$ cat src/rtl/pc_gen_pkg.sv
// rtl/pc_gen_pkg.sv - shared types and constants for the fetch-address generator
//
// Contents:
//   pc_state_e            BOOT / RUN / FLUSH fetch-generator states
//   ILEN_STD, ILEN_C      byte lengths of standard and compressed instructions
//   DEFAULT_RESET_VECTOR  reset PC used when the instantiation does not override it
package pc_gen_pkg;

    typedef enum logic [1:0] {
        ST_BOOT  = 2'd0,
        ST_RUN   = 2'd1,
        ST_FLUSH = 2'd2
    } pc_state_e;

    localparam int unsigned ILEN_STD = 4;
    localparam int unsigned ILEN_C   = 2;

    // Wide enough for any XLEN in use; the top casts it down to XLEN.
    localparam logic [63:0] DEFAULT_RESET_VECTOR = 64'h0;

endpackage

$ cat src/rtl/pc_align_chk.sv
// rtl/pc_align_chk.sv - combinational redirect-target misalignment detector
//
// Build option: PC_RVC_EN (defined: 2-byte alignment, undefined: 4-byte alignment)
//
// Ports:
//   addr_lsb    in   2  low two bits of the candidate target address
//   misaligned  out  1  target violates the instruction alignment of this build
module pc_align_chk (
    input  logic [1:0] addr_lsb,
    output logic       misaligned
);

`ifdef PC_RVC_EN
    localparam logic NEED_WORD_ALIGN = 1'b0;
`else
    localparam logic NEED_WORD_ALIGN = 1'b1;
`endif

    // Bit 0 is always illegal; bit 1 only matters when compressed code is off.
    assign misaligned = addr_lsb[0] | (NEED_WORD_ALIGN & addr_lsb[1]);

endmodule

$ cat src/rtl/pc_gen.sv
// rtl/pc_gen.sv - IF-stage fetch PC generator with redirect, trap and epoch tagging
//
// Build option: PC_RVC_EN (compressed instructions: 2-byte increments and alignment)
//
// Parameters: XLEN (PC width), RESET_VECTOR (PC at reset), EPOCH_W (epoch width)
//
// Ports:
//   clk                in   1        clock, rising edge
//   rst                in   1        asynchronous active-low reset
//   fetch_ready_i      in   1        instruction memory accepts pc_o this cycle
//   stall_i            in   1        pipeline stall, PC holds
//   redirect_valid_i   in   1        branch/jump taken in EX
//   redirect_target_i  in   XLEN     branch/jump target
//   trap_i             in   1        trap taken
//   mtvec_i            in   XLEN     trap vector base
//   is_compressed_i    in   1        current fetch is 16-bit (PC_RVC_EN only)
//   pc_o               out  XLEN     current fetch address
//   pc_valid_o         out  1        pc_o is a valid fetch request
//   epoch_o            out  EPOCH_W  epoch tag of the current fetch
//   misalign_o         out  1        pulse: misaligned redirect target discarded
module pc_gen
    import pc_gen_pkg::*;
#(
    parameter int                XLEN         = 32,
    parameter logic [XLEN-1:0]   RESET_VECTOR = XLEN'(DEFAULT_RESET_VECTOR),
    parameter int                EPOCH_W      = 2
) (
    input  logic               clk,
    input  logic               rst,
    input  logic               fetch_ready_i,
    input  logic               stall_i,
    input  logic               redirect_valid_i,
    input  logic [XLEN-1:0]    redirect_target_i,
    input  logic               trap_i,
    input  logic [XLEN-1:0]    mtvec_i,
    input  logic               is_compressed_i,
    output logic [XLEN-1:0]    pc_o,
    output logic               pc_valid_o,
    output logic [EPOCH_W-1:0] epoch_o,
    output logic               misalign_o
);

`ifdef PC_RVC_EN
    localparam logic RVC_EN = 1'b1;
`else
    localparam logic RVC_EN = 1'b0;
`endif

    localparam logic [XLEN-1:0] INC_STD   = XLEN'(ILEN_STD);
    localparam logic [XLEN-1:0] INC_C     = XLEN'(ILEN_C);
    localparam logic [XLEN-1:0] TRAP_MASK = ~XLEN'(3);

    pc_state_e          state_q, state_d;
    logic [XLEN-1:0]    pc_q, pc_d;
    logic [EPOCH_W-1:0] epoch_q, epoch_d;
    logic               misalign_q, misalign_d;

    logic               target_misaligned;
    logic               transfer;
    logic [XLEN-1:0]    pc_inc;

    pc_align_chk u_align_chk (
        .addr_lsb   (redirect_target_i[1:0]),
        .misaligned (target_misaligned)
    );

    assign transfer = (state_q == ST_RUN) && fetch_ready_i && !stall_i;
    assign pc_inc   = (RVC_EN && is_compressed_i) ? INC_C : INC_STD;

    always_ff @(posedge clk or negedge rst) begin
        if (!rst) begin
            state_q    <= ST_BOOT;
            pc_q       <= RESET_VECTOR;
            epoch_q    <= '0;
            misalign_q <= 1'b0;
        end else begin
            state_q    <= state_d;
            pc_q       <= pc_d;
            epoch_q    <= epoch_d;
            misalign_q <= misalign_d;
        end
    end

    // Priority: trap > redirect > hold > advance. A misaligned redirect still
    // wins over advance: it freezes the PC so the trap raised later reports it.
    always_comb begin
        state_d    = state_q;
        pc_d       = pc_q;
        epoch_d    = epoch_q;
        misalign_d = 1'b0;

        if (trap_i) begin
            pc_d    = mtvec_i & TRAP_MASK;
            epoch_d = epoch_q + EPOCH_W'(1);
            state_d = ST_FLUSH;
        end else if (redirect_valid_i) begin
            if (target_misaligned) begin
                misalign_d = 1'b1;
            end else begin
                pc_d    = redirect_target_i;
                epoch_d = epoch_q + EPOCH_W'(1);
                state_d = ST_FLUSH;
            end
        end else begin
            unique case (state_q)
                ST_BOOT:  state_d = ST_RUN;
                ST_FLUSH: state_d = ST_RUN;
                ST_RUN: begin
                    if (transfer) begin
                        pc_d = pc_q + pc_inc;
                    end
                end
                default:  state_d = ST_BOOT;
            endcase
        end
    end

    assign pc_o       = pc_q;
    assign pc_valid_o = (state_q == ST_RUN);
    assign epoch_o    = epoch_q;
    assign misalign_o = misalign_q;

endmodule

$ cat config.mk
export PLATFORM = ihp-sg13g2
export DESIGN_NAME = pc_gen
export DESIGN_NICKNAME = d
export VERILOG_FILES = /design/src/rtl/pc_gen_pkg.sv /design/src/rtl/pc_align_chk.sv /design/src/rtl/pc_gen.sv
export SDC_FILE = /design/constraint.sdc
export NUM_CORES = 1
export LEC_CHECK = 0
export BUFFER_PORTS_ARGS = -buffer_cell sg13g2_buf_2
export CAP_MARGIN = 0
export CORE_MARGIN = 25
export CORE_UTILIZATION = 25
export DETAILED_ROUTE_END_ITERATION = 7
export GPL_ROUTABILITY_DRIVEN = 0
export PLACE_DENSITY = 0.53
export SETUP_SLACK_MARGIN = 0.1
export SLEW_MARGIN = 20
export SYNTH_ARGS = -nofsm -noshare
export SYNTH_HDL_FRONTEND = slang
export SYNTH_SLANG_ARGS = --single-unit
export TNS_END_PERCENT = 1
$ cat constraint.sdc
create_clock -name clk -period 1.7 [get_ports clk]
set_input_delay 0.34 -clock clk [delete_from_list [all_inputs] [get_ports clk]]
set_output_delay 0.34 -clock clk [all_outputs]
set_load 0.02 [all_outputs]
==> results.json, run 1 <==
{
  "floorplan.io_pins": 107,
  "post_route_cells_drive_above_1_share_pct": 25.70,
  "mappedNetlistArea_um2": 4619,
  "grt_util_all_layers_pct": 5.745,
  "finalClockSkew_ns": 0.003456,
  "timing_worst_slew_pin_value_ns": 0.3468,
  "port-buffer-count": 103,
  "wirelength_metal2_um": 7831,
  "finalWirelength_um": 14620,
  "timing.final.max_slew_violations": 0,
  "fillers": 1244,
  "cp_common_cell": "sg13g2_or4_1",
  "synth.cells.most_frequent": "37 x sg13g2_dfrbpq_1, 33 x sg13g2_o21ai_1, 25 x sg13g2_a21oi_1, 25 x sg13g2_nor2_1, 24 x sg13g2_a22oi_1",
  "timing.rr.start": "pc_o[11]",
  "holdBufCountCts": 0,
  "mappedNetlistNets": 400,
  "synthToLayoutAreaGrowth_pct": 26.75,
  "worst-endpoint-arrival_ns": 1.56,
  "cp-startpoint": "pc_o[11]",
  "clockBufferDepth": 2,
  "global_route_wire_length_before_repair_um": 21590,
  "post-synth-top-count-cell": "sg13g2_dfrbpq_1",
  "dr.pass1.iters": 4,
  "outcome": "complete, no violations",
  "r2r_end": "pc_o[22]",
  "clk_latency_ns": 0.24,
  "timing.setup.tns_ns": 0,
  "nWellTaps": 0,
  "yosysUniqueCellTypes": 29,
  "yosys_register_bits": 37,
  "netlist.area_leader.share_pct": 39.25,
  "timing.critical_path.to": "pc_o[22]",
  "peakVddDrop_mv": 3.523,
  "ctsResizeCount": 0,
  "dieArea_um2": 34570,
  "netlist_instances": 329,
  "critPathRequiredTime_ns": 1.83,
  "cts_buffers": 9,
  "num_vias": 2944,
  "cp.buffers_inverters": 1,
  "cts.clk_slew.worst_paths_ns": 0.04,
  "crit_family": "simple AND/OR/NAND/NOR gates",
  "multi_input_combinational_cell_area_um2": 2535,
  "worst_path_cell_chain": "nand4_1, or4_1, buf_1, or4_1, a21oi_1, a21o_1",
  "grt_max_degree": 9,
  "grt.overflow.total": 0,
  "route.metal4.wl_um": 310,
  "drt_iter0_markers": 196,
  "unrepaired_setup_endpoints_after_global_routing": "no",
  "critical_path.slowest_cell": "sg13g2_or4_1",
  "yosysSeqAreaShare_pct": 39.25,
  "viasPerCell": 6.304,
  "ant_nets": 0,
  "power_leakage_nw": 770.8,
  "initial_cell_density_of_the_core_pct": 25.80,
  "worst_path_largest_cell_delay_ns": 0.32,
  "cts_root_buf": "sg13g2_buf_4",
  "instance_count_on_the_critical_path": 6,
  "clock.fmax_mhz": 698.9,
  "timing.critical_path.to_type": "flop",
  "die_height_um": 185.9,
  "synth-warning-count": 1,
  "design.core.area_um2": 17910,
  "regArea_um2": 1813,
  "place.detailed.hpwl_um": 11850,
  "tritoncts": "done",
  "hold_viol": 0,
  "finalInstanceArea_um2": 5855,
  "worst-r2r-setup-slack_ns": 0.27,
  "rows": 35,
  "stdcell_count": 467,
  "fin_crit_ns": 1.431,
  "metal3_wirelength_um": 6481,
  "routedWlPerCell_um": 31.31,
  "utilization_pct": 32.70,
  "netlist.top_cell.by_area": "sg13g2_dfrbpq_1",
  "drc": 0,
  "synthesis.area_per_instance_um2": 14.04,
  "setup.worst_path.class": "flop to flop",
  "max_cap_violations": 0,
  "fanout_violations": 0,
  "synth_top_flop_cell": "sg13g2_dfrbpq_1",
  "p_per_area_nw_per_um2": 418.6,
  "postCtsSetupRepairBufs": 0,
  "synthTopCellsByArea": "sg13g2_dfrbpq_1 39%, sg13g2_o21ai_1 6.5%, sg13g2_a22oi_1 5.6%",
  "dp_cells": 455,
  "timing.reg2reg.worst_path_depth": 6,
  "detailed_place.area_um2": 5708,
  "relSlewSlack_pct": 86.17,
  "design.final.nets": 537,
  "antenna_cells_inserted": 0,
  "grt_pass1_vias": 3050,
  "crit_path_start_kind": "flop",
  "die_x_um": 185.9,
  "clock-sinks": 37,
  "setup_viol": 0,
  "holdCritPathClass": "flop to flop",
  "grt_antenna_before_repair": 0,
  "worstPathMaxFanout": 6,
  "h-tree-depth": 3,
  "fin_crit_sh_pct": 84.17
}
## layer usage
layer	track usage [%]	share of wire (%)	vias to the layer above
Metal5	0	0	-
Metal4	0.01312	2.1	0
Metal1	-	-	1527
Metal3	8.672	44	72
Metal2	14.99	54	1345
## worst min-delay path by stage
stage | slack, ns | depth (start not counted) | startpoint | end
6_report | 0.28 | 1 | pc_o[1] | pc_o[1]
5_1_grt | 0.29 | 3 | mtvec_i[5] | pc_o[5]
4_1_cts | 0.28 | 1 | pc_o[1] | pc_o[1]
3_5_place_dp | 0.27 | 1 | pc_o[0] | pc_o[0]
3_3_place_gp | 0.27 | 1 | pc_o[1] | pc_o[1]
2_1_floorplan | 0.28 | 2 | state_q[1] | state_q[1]
## area by class of cell
type                            instances  area share (%)
Clock buffer                            9           2.231
Clock inverter                          3          0.2789
Inverter                               14           1.302
Multi-Input combinational cell        254           43.29
Sequential cell                        37           30.96
Timing Repair Buffer                  150           21.94
## cell families (layout without fill, tap and decap cells)
family	after synthesis	in the layout	share of synthesized area, %
compound gates	96	96	21.12
flops	37	37	39.25
buf+inv	38	176	5.893
simple gates	153	153	31.94
xor+xnor	2	2	0.6286
mux	3	3	1.179
## flip-flops by register name, indices dropped and copies added, names as in the netlist
| signal | cells |
|---|---|
| epoch_o | 2 |
| pc_o | 32 |
| state_q | 2 |
| misalign_o | 1 |
## power breakdown
group / switching (mW) / internal, mW / total [mW]
combinational: 0.320 / 0.238 / 0.558
clock: 0.234 / 0.199 / 0.434
sequential: 0.114 / 1.35 / 1.46
total: 0.668 / 1.78 / 2.45
## cells in the final DEF (no fill, tap or decap), drive strengths merged
| master | n |
|---|---|
| buf | 159 |
| and4 | 3 |
| nand3 | 22 |
| nand3b | 4 |
| nand2 | 18 |
| a221oi | 6 |
| dfrbpq | 37 |
| inv | 17 |
| nor2 | 25 |
| or4 | 8 |
| a21oi | 25 |
| nand4 | 23 |
| a22oi | 24 |
| nor3 | 9 |
| nor2b | 9 |
| and2 | 6 |
| and3 | 2 |
| mux2 | 3 |
| xnor2 | 2 |
| nand2b | 10 |
| a21o | 8 |
| or3 | 2 |
| nor4 | 9 |
| o21ai | 33 |
| or2 | 3 |
## stage by stage
stage | power (mW) | setup WS (ns) | hold slack, ns
finish | 2.451 | 0.2691 | 0.2774
global route | 2.578 | 0.1281 | 0.2892
CTS | 2.471 | 0.2641 | 0.2832
detailed placement | 2.037 | 0.1553 | 0.2707
global placement | 2.029 | 0.1985 | 0.2679
floorplan | 1.748 | 0.3626 | 0.2825
Power figures use the tool's default switching activity.
==> run 2: changes to the inputs <==
--- a/config.mk
+++ b/config.mk
@@ -11,7 +11,7 @@
 export CORE_UTILIZATION = 25
 export DETAILED_ROUTE_END_ITERATION = 7
 export GPL_ROUTABILITY_DRIVEN = 0
-export PLACE_DENSITY = 0.53
+export PLACE_DENSITY = 0.55
 export SETUP_SLACK_MARGIN = 0.1
 export SLEW_MARGIN = 20
 export SYNTH_ARGS = -nofsm -noshare
==> constraint.sdc (replaced) <==
create_clock -name clk -period 1.3 [get_ports clk]
set_input_delay 0.26 -clock clk [delete_from_list [all_inputs] [get_ports clk]]
set_output_delay 0.26 -clock clk [all_outputs]
set_load 0.02 [all_outputs]
==> run 2 against run 1 <==
Compared with the run above: cell count increased by 8.1%; via count is 4.9% higher; critical path depth is the same; combinational power grew 52%; global-route usage is 0.18 points higher; clock power rose by 38%; clock skew increased by 0.0073 ns; die area unchanged; worst hold slack got worse by 0.060 ns.
==> results.json, run 2 (synthesis results as in run 1) <==
{
  "outcome": "complete, no violations",
  "num_vias": 3088,
  "stdcell_count": 505,
  "clock_power_share_pct": 18.0,
  "global_route_wire_length_before_repair_um": 22460,
  "dp_cells": 483,
  "cp.buffers_inverters": 1,
  "worst-endpoint-arrival_ns": 1.38,
  "worst_path_largest_cell_delay_ns": 0.25,
  "rows": 35,
  "finalInstanceArea_um2": 6352,
  "total_switching_power_uw": 896.0,
  "worstPathMaxFanout": 4,
  "finalWirelength_um": 15070,
  "drc": 0,
  "design.final.nets": 571,
  "worst_path_cell_chain": "nand4_1, or4_1, buf_1, nor4_2, mux2_1, nand3b_1",
  "largest_reg_flops": 32,
  "viasPerCell": 6.115,
  "fanout_violations": 0,
  "cell_internal_pwr_mw": 2.429,
  "timing_worst_slew_pin_value_ns": 0.2839,
  "post-place-ws_ns": 0.02103,
  "clock-sinks": 37,
  "dieArea_um2": 34570,
  "cts_buffers": 9,
  "floorplan.io_pins": 107,
  "max_cap_violations": 0,
  "setup_ws_ns": 0.03702,
  "routedWlPerCell_um": 29.84,
  "hold_viol": 0,
  "port-buffer-count": 103,
  "tritoncts": "done",
  "clockBufferDepth": 2,
  "timing.critical_path.to_type": "flop",
  "detailed_place.area_um2": 5988,
  "drt_iter0_markers": 231,
  "setup.worst_path.class": "flop to flop",
  "holdCritPathClass": "input pin to asynchronous set/reset pin",
  "unrepaired_setup_endpoints_after_global_routing": "yes",
  "clock.fmax_mhz": 791.8,
  "cts.clk_slew.worst_paths_ns": 0.05,
  "grt_pass1_vias": 3173,
  "grt_antenna_before_repair": 0,
  "peakVddDrop_mv": 4.139,
  "setup_viol": 0,
  "finalClockSkew_ns": 0.01080,
  "post_route_cells_drive_above_1_share_pct": 33.86,
  "power.share.switching_pct": 26.94,
  "dr.pass1.iters": 4,
  "ant_nets": 0,
  "synthToLayoutAreaGrowth_pct": 37.51,
  "die_x_um": 185.9,
  "multi_input_combinational_cell_area_um2": 2624,
  "power_frac_comb_pct": 25.5,
  "worst-r2r-setup-slack_ns": 0.04,
  "fin_crit_sh_pct": 97.15,
  "clk_latency_ns": 0.24,
  "power_leakage_nw": 743.7,
  "power_mw": 3.326,
  "relSlewSlack_pct": 88.68,
  "sequentialPowerShare_pct": 56.5,
  "initial_cell_density_of_the_core_pct": 25.80,
  "nWellTaps": 0,
  "critPathRequiredTime_ns": 1.42,
  "final_common_cell": "sg13g2_buf_2",
  "place.detailed.hpwl_um": 12540,
  "die_height_um": 185.9,
  "commonest_cells_after_routing_fill_and_taps_aside": "125 x sg13g2_buf_2, 56 x sg13g2_buf_1, 33 x sg13g2_o21ai_1, 24 x sg13g2_a22oi_1, 24 x sg13g2_dfrbpq_1",
  "grt.overflow.total": 0,
  "crit_path_start_kind": "flop",
  "h-tree-depth": 3,
  "antenna_cells_inserted": 0,
  "critical_path.slowest_cell": "sg13g2_or4_1",
  "timing.final.max_slew_violations": 0,
  "cts_root_buf": "sg13g2_buf_4",
  "p_per_area_nw_per_um2": 523.6,
  "grt_util_all_layers_pct": 5.920,
  "design.core.area_um2": 17910,
  "regArea_um2": 1836,
  "utilization_pct": 35.47,
  "fillers": 1228,
  "crit_family": "simple AND/OR/NAND/NOR gates",
  "fin_crit_ns": 1.263,
  "grt_max_degree": 9
}
-- run 2: cell count changes in the layout (fill, tap and decap cells not counted), moves of 4 or more --
cell / previous run / this run
sg13g2_nor4_1: 8 / 3
sg13g2_nor4_2: 1 / 6
sg13g2_buf_2: 108 / 125
sg13g2_buf_1: 42 / 56
sg13g2_dfrbpq_1: 37 / 24
sg13g2_dfrbpq_2: 0 / 13
sg13g2_buf_4: 9 / 13
-- run 2: final cells by class --
class	count	area share [%]
clock buffer	13	2.514
clock inverter	3	0.2571
inverter	14	1.200
multi-input combinational	254	41.30
sequential	37	28.91
timing repair buffer	184	25.82
-- run 2: per-stage QoR --
stage,hold slack (ns),setup TNS [ns]
floorplan,0.2825,0
global placement,0.2661,0
finish,0.2177,0
global route,0.1939,-0.04940
CTS,0.2082,0
detailed placement,0.2683,0
-- run 2: final timing paths --
kind	startpoint	to	cells after the start
min reg2reg	pc_o[1]	pc_o[1]	1
max	pc_o[13]	pc_o[24]	6
min	rst	pc_o[13]	1
max reg2reg	pc_o[13]	pc_o[24]	6
max in group asynchronous	rst	pc_o[9]	3
min in group clk	mtvec_i[6]	pc_o[6]	3
-- run 2: power by group through the flow --
stage / Clock (mW) / Sequential (mW) / Combinational [mW]
after global placement: 0 / 1.89 / 0.825
final: 0.599 / 1.88 / 0.849
after global routing: 0.667 / 1.90 / 0.949
after CTS: 0.616 / 1.88 / 0.843
after detailed placement: 0 / 1.90 / 0.839
after floorplan: 0 / 2.01 / 0.288
-- run 2: worst register-to-register path, stage by stage, from the launching register on --
cell and delay, ns:
sg13g2_dfrbpq_2 0.19, sg13g2_nand4_1 0.15, sg13g2_or4_1 0.25, sg13g2_buf_1 0.11, sg13g2_nor4_2 0.16, sg13g2_mux2_1 0.20
sg13g2_nand3b_1 0.10
-- run 2: what timing repair did --
item                                    in CTS  in global routing
hold endpoints to repair                     0                  0
endpoints found under the setup margin      11                 27
pin swaps                                    4                 13
gates resized for setup                      3                 28
hold buffers                                 0                  0
setup buffers                                2                  4
-- run 2: per-layer routing --
| metal | up-vias | track usage [%] | wire, um |
|---|---|---|---|
| Metal1 | 1609 | - | - |
| Metal2 | 1425 | 15.05 | 8080 |
| Metal3 | 54 | 9.211 | 6666 |
| Metal4 | 0 | 0.05249 | 320 |
| Metal5 | - | 0 | 0 |
==> run 3: changes to the inputs <==
--- a/config.mk
+++ b/config.mk
@@ -12,6 +12,7 @@
 export DETAILED_ROUTE_END_ITERATION = 7
 export GPL_ROUTABILITY_DRIVEN = 0
 export PLACE_DENSITY = 0.55
+export RECOVER_POWER = 50
 export SETUP_SLACK_MARGIN = 0.1
 export SLEW_MARGIN = 20
 export SYNTH_ARGS = -nofsm -noshare
==> run 3 against run 2 <==
Compared with the run above: first-iteration DRC count is 13% lower; final area is 0.49% lower; worst hold slack better by 0.023 ns; sequential power hardly changed; clock power hardly changed; global-route usage stayed put; sequential share of layout area is 0.14 points higher; core utilization is 0.17 points lower; fmax hardly changed; total power is 0.50% lower; register-to-register slack hardly changed; critical path type unchanged; highest routed layer unchanged.
==> results.json, run 3 (synthesis results as in run 1) <==
{
  "cp.buffers_inverters": 1,
  "rows": 35,
  "design.final.nets": 571,
  "worst_path_largest_cell_delay_ns": 0.25,
  "hold_viol": 0,
  "drt_iter0_markers": 200,
  "unrepaired_setup_endpoints_after_global_routing": "yes",
  "p_per_area_nw_per_um2": 523.5,
  "metal3_wirelength_um": 6673,
  "clock.fmax_mhz": 791.6,
  "wirelength_metal2_um": 7973,
  "routedWlPerCell_um": 29.80,
  "critical_path.slowest_cell": "sg13g2_or4_1",
  "grt.overflow.total": 0,
  "finalWirelength_um": 15050,
  "holdCritPathClass": "input pin to flop",
  "place.detailed.hpwl_um": 12540,
  "timing_worst_slew_pin_value_ns": 0.2839,
  "timing.critical_path.to_type": "flop",
  "die_x_um": 185.9,
  "setup_viol": 0,
  "antenna_cells_inserted": 0,
  "critPathRequiredTime_ns": 1.42,
  "setup.worst_path.class": "flop to flop",
  "fanout_violations": 0,
  "peakVddDrop_mv": 5.721,
  "worst-endpoint-arrival_ns": 1.38,
  "worst-r2r-setup-slack_ns": 0.04,
  "worstPathMaxFanout": 4,
  "initial_cell_density_of_the_core_pct": 25.80,
  "max_cap_violations": 0,
  "h-tree-depth": 3,
  "nWellTaps": 0,
  "dr.pass1.iters": 4,
  "design.core.area_um2": 17910,
  "num_vias": 3090,
  "dieArea_um2": 34570,
  "die_height_um": 185.9,
  "commonest_cells_after_routing_fill_and_taps_aside": "112 x sg13g2_buf_2, 69 x sg13g2_buf_1, 33 x sg13g2_o21ai_1, 24 x sg13g2_a22oi_1, 24 x sg13g2_dfrbpq_1",
  "outcome": "complete, no violations",
  "crit_path_start_kind": "flop",
  "floorplan.io_pins": 107,
  "grt_antenna_before_repair": 0,
  "cts.clk_slew.worst_paths_ns": 0.05,
  "drc": 0,
  "global_route_wire_length_before_repair_um": 22460,
  "fin_crit_sh_pct": 97.18,
  "viasPerCell": 6.119,
  "grt_max_degree": 9,
  "relSlewSlack_pct": 88.68,
  "port-buffer-count": 103,
  "setup_ws_ns": 0.03670,
  "power_leakage_nw": 744.5,
  "timing.final.max_slew_violations": 0,
  "synthToLayoutAreaGrowth_pct": 36.84,
  "tritoncts": "done",
  "dr.max_layer_used": "Metal4",
  "power_mw": 3.310,
  "clk_latency_ns": 0.24,
  "post-place-ws_ns": 0.02103,
  "route.metal4.wl_um": 402,
  "holdBufCountCts": 0,
  "fin_crit_ns": 1.263,
  "utilization_pct": 35.30,
  "final_common_cell": "sg13g2_buf_2",
  "final.hold.worst_slack_ns": 0.2412,
  "finalClockSkew_ns": 0.01112,
  "grt_pass1_vias": 3173,
  "ant_nets": 0,
  "largest_reg_flops": 32,
  "cts_root_buf": "sg13g2_buf_4",
  "worst_path_cell_chain": "nand4_1, or4_1, buf_1, nor4_2, mux2_1, nand3b_1",
  "post_route_cells_drive_above_1_share_pct": 30.89,
  "clockBufferDepth": 2,
  "grt_util_all_layers_pct": 5.920,
  "clock-sinks": 37,
  "crit_family": "simple AND/OR/NAND/NOR gates",
  "cts_buffers": 9
}
==> run 3: cell count changes in the layout (fill, tap and decap cells not counted) <==
cell,previous run,this run
sg13g2_buf_1,56,69
sg13g2_nor2b_2,3,1
sg13g2_nor2b_1,6,8
sg13g2_buf_2,125,112
==> run 3: report_power, final <==
group	internal (mW)	switching, mW
registers	1.78	0.102
clock network	0.295	0.300
logic	0.347	0.490
total	2.42	0.891
==> run 3: final timing paths <==
kind / start / to / cells after the start
worst max-delay path: pc_o[11] / pc_o[24] / 6
worst min-delay path: mtvec_i[6] / pc_o[6] / 3
worst max register to register: pc_o[11] / pc_o[24] / 6
worst min register to register: pc_o[1] / pc_o[1] / 1
max in group asynchronous: rst / misalign_o / 3
min in group asynchronous: rst / pc_o[13] / 1
==> run 3: final cells by class <==
cell class | count | area, um^2
inverter | 14 | 76.20
clock inverter | 3 | 16.33
fill | 1231 | 11590
timing repair buffer | 184 | 1617
clock buffer | 13 | 159.7
sequential | 37 | 1836
multi-input combinational | 254 | 2616
==> run 3: per-stage QoR <==
stage	cells	cell area [um^2]	TNS (ns)
finish	505	6321	0
global route	505	6321	-0.04940
CTS	501	6207	0
detailed placement	483	5988	0
global placement	483	5988	0
floorplan	329	4654	0
==> run 3: what timing repair did <==
action                                  in CTS  in global routing
setup buffers                                2                  4
endpoints found under the hold margin        0                  0
endpoints found under the setup margin      11                 27
gates resized for setup                      3                 28
pin swaps                                    4                 13
==> run 3: metal layers <==
metal   up-vias  track usage, %
Metal1     1609               -
Metal2     1410           15.05
Metal3       71           9.211
Metal4        0         0.05249
Metal5        -               0
==> run 3: tightest hold or removal path, delay by kind of cell <==
| family | cells | cell delay [ns] |
|---|---|---|
| AO/OA/AOI/OAI | 2 | 0.13 |
| buffers and inverters | 1 | 0.06 |
